### src/rtl/bitty_regfile_seq.sv
// BittyPro register file and three-phase instruction sequencer (IDLE -> EXEC -> WB).
// Optional retire counter is enabled by defining BITTY_RETIRE_CNT_EN.
module bitty_regfile_seq #(
  parameter int unsigned DATA_W = 16
) (
  input  logic              clk,
  input  logic              rst_n,
  input  logic              inst_valid,
  input  logic [15:0]       inst,
  output logic              inst_ready,
  output logic [15:0]       inst_q,
  output logic [DATA_W-1:0] reg0,
  output logic [DATA_W-1:0] reg1,
  output logic [DATA_W-1:0] reg2,
  output logic [DATA_W-1:0] reg3,
  output logic [DATA_W-1:0] reg4,
  output logic [DATA_W-1:0] reg5,
  output logic [DATA_W-1:0] reg6,
  output logic [DATA_W-1:0] reg7,
  input  logic [DATA_W-1:0] alu_out,
  input  logic              alu_cout,
  input  logic              alu_comp,
  input  logic              load_en,
  input  logic [2:0]        load_addr,
  input  logic [DATA_W-1:0] load_data,
  output logic              carry_flag,
  output logic              comp_flag,
`ifdef BITTY_RETIRE_CNT_EN
  output logic [31:0]       retire_cnt,
`endif
  output logic              done
);

  localparam int unsigned NUM_REGS = 8;
  localparam int unsigned ST_W     = 2;

  localparam logic [ST_W-1:0] S_IDLE = 2'd0;
  localparam logic [ST_W-1:0] S_EXEC = 2'd1;
  localparam logic [ST_W-1:0] S_WB   = 2'd2;

  logic [ST_W-1:0]   r_state;
  logic [ST_W-1:0]   w_state_nxt;
  logic              w_accept;
  logic              w_load;
  logic              w_wb;
  logic [2:0]        w_rx;

  logic [DATA_W-1:0] r_regs [NUM_REGS];
  logic [15:0]       r_inst_q;
  logic              r_inst_ready;
  logic              r_carry;
  logic              r_comp;
  logic              r_done;

  // State register
  always_ff @(posedge clk or negedge rst_n) begin
    if (!rst_n) begin
      r_state <= S_IDLE;
    end else begin
      r_state <= w_state_nxt;
    end
  end

  // Next-state and per-cycle strobes
  always_comb begin
    w_state_nxt = r_state;
    w_accept    = 1'b0;
    w_load      = 1'b0;
    w_wb        = 1'b0;
    case (r_state)
      S_IDLE: begin
        w_load = load_en;
        if (inst_valid && r_inst_ready) begin
          w_accept    = 1'b1;
          w_state_nxt = S_EXEC;
        end
      end
      S_EXEC: w_state_nxt = S_WB;
      S_WB: begin
        w_wb        = 1'b1;
        w_state_nxt = S_IDLE;
      end
      default: w_state_nxt = S_IDLE;
    endcase
  end

  assign w_rx = r_inst_q[15:13];

  // Ready tracks the next state so it is high exactly while in IDLE
  always_ff @(posedge clk or negedge rst_n) begin
    if (!rst_n) begin
      r_inst_ready <= 1'b1;
      r_inst_q     <= '0;
      r_carry      <= 1'b0;
      r_comp       <= 1'b0;
      r_done       <= 1'b0;
    end else begin
      r_inst_ready <= (w_state_nxt == S_IDLE);
      r_done       <= w_wb;
      if (w_accept) begin
        r_inst_q <= inst;
      end
      if (w_wb) begin
        r_carry <= alu_cout;
        r_comp  <= alu_comp;
      end
    end
  end

  // Preload (IDLE only) and writeback (WB only) never coincide
  always_ff @(posedge clk or negedge rst_n) begin
    if (!rst_n) begin
      for (int i = 0; i < int'(NUM_REGS); i++) begin
        r_regs[i] <= '0;
      end
    end else if (w_wb) begin
      r_regs[w_rx] <= alu_out;
    end else if (w_load) begin
      r_regs[load_addr] <= load_data;
    end
  end

`ifdef BITTY_RETIRE_CNT_EN
  logic [31:0] r_retire_cnt;

  always_ff @(posedge clk or negedge rst_n) begin
    if (!rst_n) begin
      r_retire_cnt <= '0;
    end else if (w_wb) begin
      r_retire_cnt <= r_retire_cnt + 32'd1;
    end
  end

  assign retire_cnt = r_retire_cnt;
`endif

  assign inst_ready = r_inst_ready;
  assign inst_q     = r_inst_q;
  assign carry_flag = r_carry;
  assign comp_flag  = r_comp;
  assign done       = r_done;
  assign reg0       = r_regs[0];
  assign reg1       = r_regs[1];
  assign reg2       = r_regs[2];
  assign reg3       = r_regs[3];
  assign reg4       = r_regs[4];
  assign reg5       = r_regs[5];
  assign reg6       = r_regs[6];
  assign reg7       = r_regs[7];

endmodule

### config.mk
export PLATFORM = asap7
export DESIGN_NAME = bitty_regfile_seq
export DESIGN_NICKNAME = d
export VERILOG_FILES = /design/src/rtl/bitty_regfile_seq.sv
export SDC_FILE = /design/constraint.sdc
export NUM_CORES = 1
export LEC_CHECK = 0
export ABC_AREA = 0
export BUFFER_PORTS_ARGS = -buffer_cell BUFx2_ASAP7_75t_R
export CAP_MARGIN = 10
export CORE_UTILIZATION = 50
export CORNER = TC
export CTS_CLUSTER_SIZE = 16
export DETAILED_ROUTE_END_ITERATION = 8
export PLACE_DENSITY = 0.76
export SYNTH_ARGS = -nofsm -noshare
export SYNTH_HDL_FRONTEND = slang
export SYNTH_SLANG_ARGS = --single-unit
### constraint.sdc
# times in ps, capacitances in fF
create_clock -name clk -period 675 [get_ports clk]
set_clock_uncertainty 10 [all_clocks]
set_input_delay 135 -clock clk [delete_from_list [all_inputs] [get_ports clk]]
set_output_delay 135 -clock clk [all_outputs]
set_load 1 [all_outputs]
# Yosys cells after proc, flatten, opt, wreduce, memory -nomap -nowiden
# Index checks and enable logic that the tools add are counted.
# word_totals
word_cells	42
reg_bits	150
in_bits	57
out_inout_bits	148
# classes
reduce_logical	6
bitwise	2
order_cmp	4
n_mux	14
eq_ne	2
# op_table
op	count
bitwise mux 128 bit	2
2-to-1 mux 128 bit	2
demux 16 bit (select 3 bit)	2
2-to-1 mux 16 bit	2
greater-or-equal comparator 4 bit, second input constant	2
< comparator 4 x 1 -> 1 bit, second input constant	2
NOT 3 -> 4 bit	2
zero test 2 bit	2
2-to-1 mux 1 bit	4
case mux 2 bit (2 select lines)	1
logical AND 1 bit	3
== test 2 x 1 -> 1 bit, second input constant	1
== test 2 bit, second input constant	1
2-to-1 mux 2 bit	1
nonzero test 2 bit	1

# Depth between registers and ports, before layout
# Gate-level depths: netlist of run 1.
# depth
depth_word	8
ltp_mapped	8
depth_no_buf	5

# Worst setup path after synthesis of run 1
# OpenSTA, ideal clock, no wires.
# synth_path
kind	in2reg
from	input load_addr[2]
to	register r_regs (netlist bit reg2[13])
t_arrival_ps	279.7
setup_slack_ps	366.4
required_ps	646.1
cell_stages	6
setup_ps	18.9
path_cell_list	AOI21x1 -> BUFx3 -> AND3x4 -> OAI21x1 -> BUFx3 -> AO22x2
# synth_between
elab_chain_cells	8
elab_cells_between_ends	9
classes_between	2 x order compare; 5 x mux; 1 x bitwise; 1 x reduce/logical
# synth_lines
item	line	rtl
start, declared	24	input logic [2:0] load_addr,
NOT 3 -> 4 bit (not written as such) (*)	119	r_regs[load_addr] <= load_data;
greater-or-equal comparator 4 bit (not written as such) / < comparator 4 x 1 -> 1 bit (equally long branches)	119	
logical AND 1 bit (not written as such)	119	
2-to-1 mux 16 bit (not written as such)	119	
demux 16 bit (select 3 bit) (*)	119	
bitwise mux 128 bit (*)	119	
2-to-1 mux 128 bit (*)	118	end else if (w_load) begin
2-to-1 mux 128 bit (*)	116	end else if (w_wb) begin
end signal, assigned by index	117	r_regs[w_rx] <= alu_out;
end signal, assigned by index	119	
end, declared	48	logic [DATA_W-1:0] r_regs [NUM_REGS];
# Every way passes the cells marked *; elsewhere a longest branch is shown, timed or not. The select of a mux whose other input is x is not followed.
# A chain may end at the register's enable or synchronous reset.

# Final worst setup path of run 1
# layout_path
from	register r_state[0]
to	register r_regs (netlist bit reg7[14])
# layout_between
elab_chain_cells	3
elab_cells_between_ends	6
classes_between	1 x eq/ne; 3 x mux; 2 x reduce/logical
# layout_lines
item	line	rtl
start, declared	41	logic [ST_W-1:0] r_state;
start signal, assigned	60	r_state <= w_state_nxt;
== test 2 bit / zero test 2 bit (equally long branches)	70	case (r_state)
2-to-1 mux 1 bit	70	
2-to-1 mux 128 bit / nonzero test 2 bit (equally long branches)	n/a	
# Several ways; a longest one is shown, not always the timed one.

==> results of run 1 <==
-- flip-flops by register name (all words and copies together), names as in the netlist, 2 cells and up --
signal,flops
reg1,16
reg2,16
inst_q,16
reg5,16
reg6,16
r_state,2
reg0,16
reg4,16
reg3,16
reg7,16
-- worst register-to-register path, delay by kind of cell, from the launching register on --
| family | cells | stage delay, ps |
|---|---|---|
| AO/OA/AOI/OAI | 3 | 282 |
| flip-flops | 1 | 111 |
-- kinds of logic after synthesis --
group / Yosys count / share of synthesized area
buffers and inverters: 202 / 0.100
other: 1 / 0.000398
and+or+nand+nor: 41 / 0.0376
AOI/OAI and AO/OA: 285 / 0.344
DFF: 150 / 0.518
-- worst max-delay path by stage --
stage / startpoint / slack, ps / depth (start not counted) / end
final: r_state[0] / 263 / 3 / reg7[14]
after global routing: r_state[0] / 251 / 3 / reg7[14]
after CTS: r_state[0] / 271 / 5 / reg1[9]
after detailed placement: load_addr[2] / 244 / 6 / reg1[14]
after global placement: load_addr[2] / 247 / 6 / reg1[9]
after floorplan: load_addr[2] / 366 / 6 / reg2[13]
-- per-layer routing --
metal,global-route usage,vias to the layer above,routed length [um]
M3,0.218,783,1250
M4,0.0369,178,368
M6,0,0,0
M5,0.0547,0,186
M7,0,-,0
M2,0.282,4674,974
M1,-,2938,-
-- placed cells by master, fill, tap and decap left out, drive strengths merged, types with 3 or more instances in the layout --
cell	n
AND4	12
TIEHI	150
AO22	208
OAI22	16
AO21	17
AND3	6
AOI22	16
OA21	3
AO32	16
BUF	230
NOR2	19
INV	163
OAI21	8
DFFASRHQN	150
-- through the flow --
stage                     utilization  instances  hold WS [ps]  worst slack, ps
after global routing            0.633       1128          48.0              251
final                           0.633       1128          47.2              263
after CTS                       0.633       1128          47.1              271
after detailed placement        0.608       1096          47.6              244
after floorplan                     -        828          45.0              366
after global placement          0.608       1096          47.4              247
-- power groups by stage --
stage	Clock, mW	Combinational (mW)	Sequential (mW)
6_report	0.245	0.535	0.505
3_5_place_dp	0	0.536	0.509
4_1_cts	0.246	0.538	0.504
2_1_floorplan	0	0.350	0.498
3_3_place_gp	0	0.532	0.508
5_1_grt	0.255	0.564	0.510
-- area by class of cell --
class                      instances  share of cell area
tie                              150              0.0482
clock inverter                    11             0.00954
timing repair buffer             209               0.113
clock buffer                      21              0.0301
sequential                       150               0.418
tap                              108              0.0232
multi-input combinational        326               0.308
inverter                         153              0.0497
==> flow_summary.ini, run 1 <==
[global_route]
grt_overflow_total = 0
grt_max_degree = 92
grt_pass1_vias = 7639
grt_pass1_wl_um = 4220
grt_use_total = 0.119

[clock_network]
cts_root_buffer = BUFx4
clockBufferDepth = 2
cts_resized = 0
htreeDepth = 4
cts-buffers-inserted = 17
clk_latency_ps = 84
clk_pin_slew_ps = 17
holdBufCountCts = 0
cts_setup_buffers = 0
cts_num_sinks = 150
cts_tree = built

[die]
die_x_um = 16.8
pin_count = 205
num_rows = 54
die_h_um = 16.8
start_util = 0.511
core-area_sq_um = 215
die_area_sq_um = 283

[drt]
via_per_inst = 7.60
avgRoutedWirePerCell_um = 2.47
ant_nets = 0
drt_iter0_drc = 237
wl_um = 2780
vias = 8573
drcViolationCount = 0
firstDrtPassIters = 6

[logic_synthesis]
yosysTopAreaCell = DFFASRHQNx1
synthCells = 679
syn_avg_cell_area_sq_um = 0.162
yosysWarningCount = 1
ys_seq_area_frac = 0.518
synth_seq_cells = 150
synth_ff_type = DFFASRHQNx1
synth_commonest_cells = DFFASRHQNx1, INVx1, AO22x1
netlist.area_leader.share = 0.518
async_flop_share = 1.00
synthesis.area_sq_um = 110
netlist_top_cells_area = DFFASRHQNx1, AO22x1, AO22x2
synth_cell_types = 27

[power_and_ir_drop]
vdd_drop_max_uv = 2480
power.leakage_nw = 82.8
netSwitchingFraction = 0.345
power_frac_seq = 0.393
power_switching_uw = 443
power_frac_clock = 0.191
p_per_area_nw_per_um2 = 9450
internal_power_uw = 842
finalPower_mw = 1.28
p_comb_frac = 0.416

[worst_hold_path]
min-delay-start = reg1[7]
min_to = reg1[7]
hp-class = reg -> reg
whs_path_depth = 1

[critical_path]
reg2reg_to = reg7[14]
worstPathMaxFanout = 58
critical_path_required_ps = 740
path_cells = OA21x2 -> OAI21x1 -> AO22x2
cp_slowest_cell = OA21x2
rr_worst_depth = 3
worst_setup_path_end_kind = flop
cp.arrival_ps = 477
reg2reg_slack_ps = 263
worstReg2RegStart = r_state[0]
cp.buffers_inverters = 0
critical_path_class = reg -> reg
cpPeakStageDelay_ps = 118
cp_top_family = compound AO/OA/AOI/OAI gates
crit_path_start_kind = flop

[placed_design]
post-dp-hpwl_um = 2030
io_buffers = 204
place.gp.congestion = 0.573
place_area_sq_um = 131

[sta]
drv_slew = 0
rsz0062_at_grt = no
hold_viol_final = 0
worst_slew_pin_slew_ps = 259
setup_violations = 0
relSlewSlack = 0.190
fin_crit_sh = 0.610
finalSetupTns_ps = 0
final.min_clock_period_ps = 412
timing.fmax_mhz = 2430

[cells_and_area]
drive_above_1_share = 0.325
antenna_cells = 0
fin_nets = 1064
areaGrowthSynthToFinish_pct = 23.9
stdcell_area_sq_um = 136
regArea_sq_um = 56.9
nFillCells = 1168
multi_input_area_sq_um = 41.9

[job]
cap_violations = 0

[outcome]
status = complete, no violations
Note: power is estimated with default switching activity, not from simulation.
==> inputs of run 2 (changes only) <==
--- a/config.mk
+++ b/config.mk
@@ -12,7 +12,7 @@
 export CORNER = TC
 export CTS_CLUSTER_SIZE = 16
 export DETAILED_ROUTE_END_ITERATION = 8
-export PLACE_DENSITY = 0.76
+export PLACE_DENSITY = 0.79
 export SYNTH_ARGS = -nofsm -noshare
 export SYNTH_HDL_FRONTEND = slang
 export SYNTH_SLANG_ARGS = --single-unit
==> constraint.sdc (replaced) <==
# times in ps, capacitances in fF
create_clock -name clk -period 370 [get_ports clk]
set_clock_uncertainty 10 [all_clocks]
set_input_delay 74 -clock clk [delete_from_list [all_inputs] [get_ports clk]]
set_output_delay 74 -clock clk [all_outputs]
set_load 1 [all_outputs]
==> run 2 against run 1 <==
Wire length grew 2.6%. Flip-flop and latch count unchanged. Global-route usage grew 0.21 points. Non-clock buffer count is 26 higher. Sequential power increased by 81%. Final cell count is 2.3% higher. Combinational power rose by 86%. Maximum frequency is 24% higher. Worst hold slack worse by 37 ps. Die area unchanged. Critical path type unchanged. Critical endpoint is now reg3[5].
==> flow_summary.ini, run 2 (synthesis gave the netlist of run 1 again) <==
[drt]
ant_nets = 0
dr_wl_m3_um = 1370
firstDrtPassIters = 4
drcViolationCount = 0
vias = 8691
via_per_inst = 7.53
wl_m4_um = 401
avgRoutedWirePerCell_um = 2.47
m2Wirelength_um = 921
wl_um = 2850
drt_iter0_drc = 234

[critical_path]
rr_worst_depth = 6
worst_setup_path_end_kind = flop
critical_path_required_ps = 424
worstSetupEndpoint = reg3[5]
reg2reg_slack_ps = 39
crit_path_start_kind = flop
reg2reg_to = reg3[5]
critical_path_class = reg -> reg
worstPathMaxFanout = 18
cp.arrival_ps = 385
cp-startpoint = r_state[1]
worstReg2RegStart = r_state[1]

[die]
core-area_sq_um = 215
die_x_um = 16.8
start_util = 0.511
die_h_um = 16.8
pin_count = 205
die_area_sq_um = 283
num_rows = 54

[sta]
hold_viol_final = 0
fin_crit_sh = 0.896
worst_slew_pin_slew_ps = 201
rsz0062_at_grt = no
timing.fmax_mhz = 3020
relSlewSlack = 0.371
drv_slew = 0
final.min_clock_period_ps = 331
setup_violations = 0
finalSetupTns_ps = 0

[placed_design]
place.gp.congestion = 0.583
io_buffers = 204
post-dp-hpwl_um = 2080

[cells_and_area]
drive_above_1_share = 0.342
layout_common_cells = BUFx2, INVx1, DFFASRHQNx1, TIEHIx1, AO22x1
antenna_cells = 0
fin_nets = 1090
layout_commonest_cell = BUFx2
fin_util = 0.641
areaGrowthSynthToFinish_pct = 25.5

[clock_network]
cts_resized = 0
cts_tree = built
clk_pin_slew_ps = 16
cts_num_sinks = 150
cts_root_buffer = BUFx4
cts-buffers-inserted = 17
clockBufferDepth = 2
htreeDepth = 4
clk_latency_ps = 85

[power_and_ir_drop]
power.leakage_nw = 85.4
finalPower_mw = 2.34
vdd_drop_max_uv = 4740
p_per_area_nw_per_um2 = 17000

[global_route]
grt_pass1_wl_um = 4300
grt_pass1_vias = 7865
grt_overflow_total = 0
grt_max_degree = 65
grt_use_total = 0.121

[job]
cap_violations = 0

[outcome]
status = complete, no violations

[worst_hold_path]
hp-class = in -> async
## run 2: changes by cell type in the layout (fill, tap and decap cells not counted), sizes merged
cell     delta
CKINVDC     -1
BUF        +25
INV         +2
## run 2: worst max-delay path, cell delays in order, from the launching register on
cell         delay (ps)
DFFASRHQNx1          77
INVx4                25
AOI21x1              20
BUFx3                34
AND3x4               44
OAI21x1              54
AO22x2               43
## run 2: what timing repair did
action / 4_1_cts / 5_1_grt
endpoints found under the hold margin: 40 / 0
hold buffers: 16 / 0
setup buffers: 0 / 0
## run 2: power breakdown
group	internal (mW)	switching [mW]	total, mW	leakage, nW
combinational	0.489	0.504	0.993	53.0
clock	0.230	0.205	0.435	7.08
sequential	0.811	0.103	0.914	25.4
total	1.53	0.812	2.34	85.4
## run 2: layout make-up
class	count	area [sq um]
Timing Repair Buffer	235	17.6
Tap cell	108	3.15
Clock buffer	20	3.82
Multi-Input combinational cell	326	41.9
Sequential cell	150	56.9
Fill cell	1117	77.1
Clock inverter	12	1.17
Tie cell	150	6.56
Inverter	153	6.77
## run 2: worst min path at each step
stage / startpoint / to / slack [ps] / cells after the start
after global routing: inst[6] / inst_q[6] / 6 / 4
final: rst_n / reg1[11] / 10 / 2
after global placement: reg1[11] / reg1[11] / 47 / 1
after detailed placement: reg1[12] / reg1[12] / 47 / 1
after CTS: inst[6] / inst_q[6] / 9 / 4
after floorplan: rst_n / inst_ready / 37 / 0
## run 2: through the flow
stage / setup WS (ps) / area [sq um] / hold WS, ps / std cells
3_5_place_dp: 44.4 / 132 / 47.2 / 1106
4_1_cts: 43.6 / 138 / 8.74 / 1154
5_1_grt: 29.4 / 138 / 5.74 / 1154
6_report: 38.5 / 138 / 9.76 / 1154
3_3_place_gp: 48.9 / 132 / 46.8 / 1106
2_1_floorplan: 90.1 / 116 / 37.3 / 828
## run 2: routing by layer
layer | vias up | track usage | share of wire
M1 | 2990 | - | -
M2 | 4758 | 0.273 | 0.32
M3 | 784 | 0.238 | 0.48
M4 | 159 | 0.0424 | 0.14
M5 | 0 | 0.0434 | 0.055
M6 | 0 | 0 | 0
M7 | - | 0 | 0
==> inputs of run 3 (changes only) <==
--- a/config.mk
+++ b/config.mk
@@ -6,13 +6,13 @@
 export NUM_CORES = 1
 export LEC_CHECK = 0
 export ABC_AREA = 0
-export BUFFER_PORTS_ARGS = -buffer_cell BUFx2_ASAP7_75t_R
 export CAP_MARGIN = 10
-export CORE_UTILIZATION = 50
+export CORE_UTILIZATION = 43
 export CORNER = TC
 export CTS_CLUSTER_SIZE = 16
 export DETAILED_ROUTE_END_ITERATION = 8
-export PLACE_DENSITY = 0.79
+export DONT_BUFFER_PORTS = 1
+export HOLD_SLACK_MARGIN = 6.0
 export SYNTH_ARGS = -nofsm -noshare
 export SYNTH_HDL_FRONTEND = slang
 export SYNTH_SLANG_ARGS = --single-unit
==> run 3 against run 2 <==
Maximum frequency fell by 5.2%. Global-route usage fell by 0.58 points. Sequential power barely moved. Final cell count fell by 9.4%. Non-clock buffer count fell by 116. Critical endpoint is now reg1[11]. Highest routed layer unchanged.
==> flow_summary.ini, run 3 (synthesis gave the netlist of run 1 again) <==
[critical_path]
critical_path_required_ps = 426
worst_setup_path_end_kind = flop
worstPathMaxFanout = 16
crit_path_start_kind = flop
critical_path_class = reg -> reg
cp.arrival_ps = 406

[die]
die_h_um = 18.0
die_area_sq_um = 323
die_x_um = 18.0
core-area_sq_um = 249
pin_count = 205
start_util = 0.440
num_rows = 58

[drt]
drcViolationCount = 0
firstDrtPassIters = 4
via_per_inst = 8.04
drt_iter0_drc = 261
wl_um = 3160
avgRoutedWirePerCell_um = 3.02
ant_nets = 0
vias = 8407

[cells_and_area]
nFillCells = 1280
stdcell_count = 1046
areaGrowthSynthToFinish_pct = 18.8
drive_above_1_share = 0.260
fin_nets = 974
layout_common_cells = INVx1, DFFASRHQNx1, TIEHIx1
antenna_cells = 0

[power_and_ir_drop]
vdd_drop_max_uv = 4810
internal_power_mw = 1.41
power_frac_seq = 0.421
p_per_area_nw_per_um2 = 16700
power.leakage_nw = 78.2
power_switching_uw = 774
power_frac_clock = 0.206
netSwitchingFraction = 0.355
p_comb_frac = 0.374

[sta]
holdWs_ps = 11.3
timing.fmax_mhz = 2860
drv_slew = 0
relSlewSlack = 0.368
finalSetupTns_ps = 0
hold_viol_final = 0
final.min_clock_period_ps = 350
rsz0062_at_grt = no
setup_violations = 0
worst_slew_pin_slew_ps = 202
fin_crit_sh = 0.945

[worst_hold_path]
hp-class = in -> reg

[job]
cap_violations = 0

[global_route]
grt_overflow_total = 0
grt_pass1_wl_um = 4550
grt_use_total = 0.115
grt_max_degree = 151
grt_pass1_vias = 7432

[clock_network]
cts-buffers-inserted = 17
clk_pin_slew_ps = 16
htreeDepth = 4
clockBufferDepth = 2
cts_root_buffer = BUFx4
clk_latency_ps = 86
cts_tree = built
cts_num_sinks = 150

[outcome]
status = complete, no violations

[placed_design]
io_buffers = 0
place.gp.congestion = 0.562
placedCellCount = 907
post-dp-hpwl_um = 2110
[run 3: cell type report]
type / instances / area, sq um / area share
clock buffer: 21 / 4.05 / 0.0311
clock inverter: 11 / 1.47 / 0.0113
inverter: 153 / 6.77 / 0.0519
multi-input combinational: 326 / 41.9 / 0.321
sequential: 150 / 56.9 / 0.436
tap: 116 / 3.38 / 0.0259
tie: 150 / 6.56 / 0.0503
timing repair buffer: 119 / 9.43 / 0.0723
[run 3: timing repair]
action,CTS,global route
hold buffers,102,4
setup buffers,0,0
endpoints found under the hold margin,296,75
endpoints found under the setup margin,0,0
[run 3: power groups by stage]
stage	clock [mW]	combinational, mW	sequential (mW)
global placement	0	0.709	0.924
detailed placement	0	0.717	0.927
global route	0.464	0.859	0.927
CTS	0.450	0.815	0.917
finish	0.449	0.814	0.917
floorplan	0	0.638	0.909
[run 3: path summary, 6_finish.rpt]
check                      slack (ps)        from         end  depth (start not counted)
hold / removal                     11    alu_comp   comp_flag                          3
max in group asynchronous         186       rst_n  inst_ready                          4
setup reg to reg                   20  r_state[0]    reg1[11]                          7
setup / recovery                   20  r_state[0]    reg1[11]                          7
hold reg to reg                    62    reg4[14]    reg4[14]                          2
min in group asynchronous          19       rst_n     reg4[6]                          3
[run 3: critical path, cell delays in order, from the launching register on]
cell	delay, ps
DFFASRHQNx1	96
AOI21x1	40
AND3x1	36
BUFx3	45
AOI22x1	21
BUFx2	26
OAI22x1	13
BUFx2	27
[run 3: metrics by stage]
stage	setup WS, ps	utilization	total power [mW]	instance area [sq um]
CTS	30.6	0.520	2.18	130
global placement	44.3	0.468	1.63	117
detailed placement	39.8	0.468	1.64	117
global route	14.8	0.523	2.25	130
finish	20.3	0.523	2.18	130
floorplan	90.1	-	1.55	116
[run 3: per-layer routing]
metal / up-vias / wire length [um] / track usage
M7: - / 0 / 0
M6: 0 / 0 / 0
M5: 0 / 151 / 0.0324
M4: 160 / 465 / 0.0549
M3: 794 / 1450 / 0.220
M2: 4695 / 1090 / 0.263
M1: 2758 / - / -
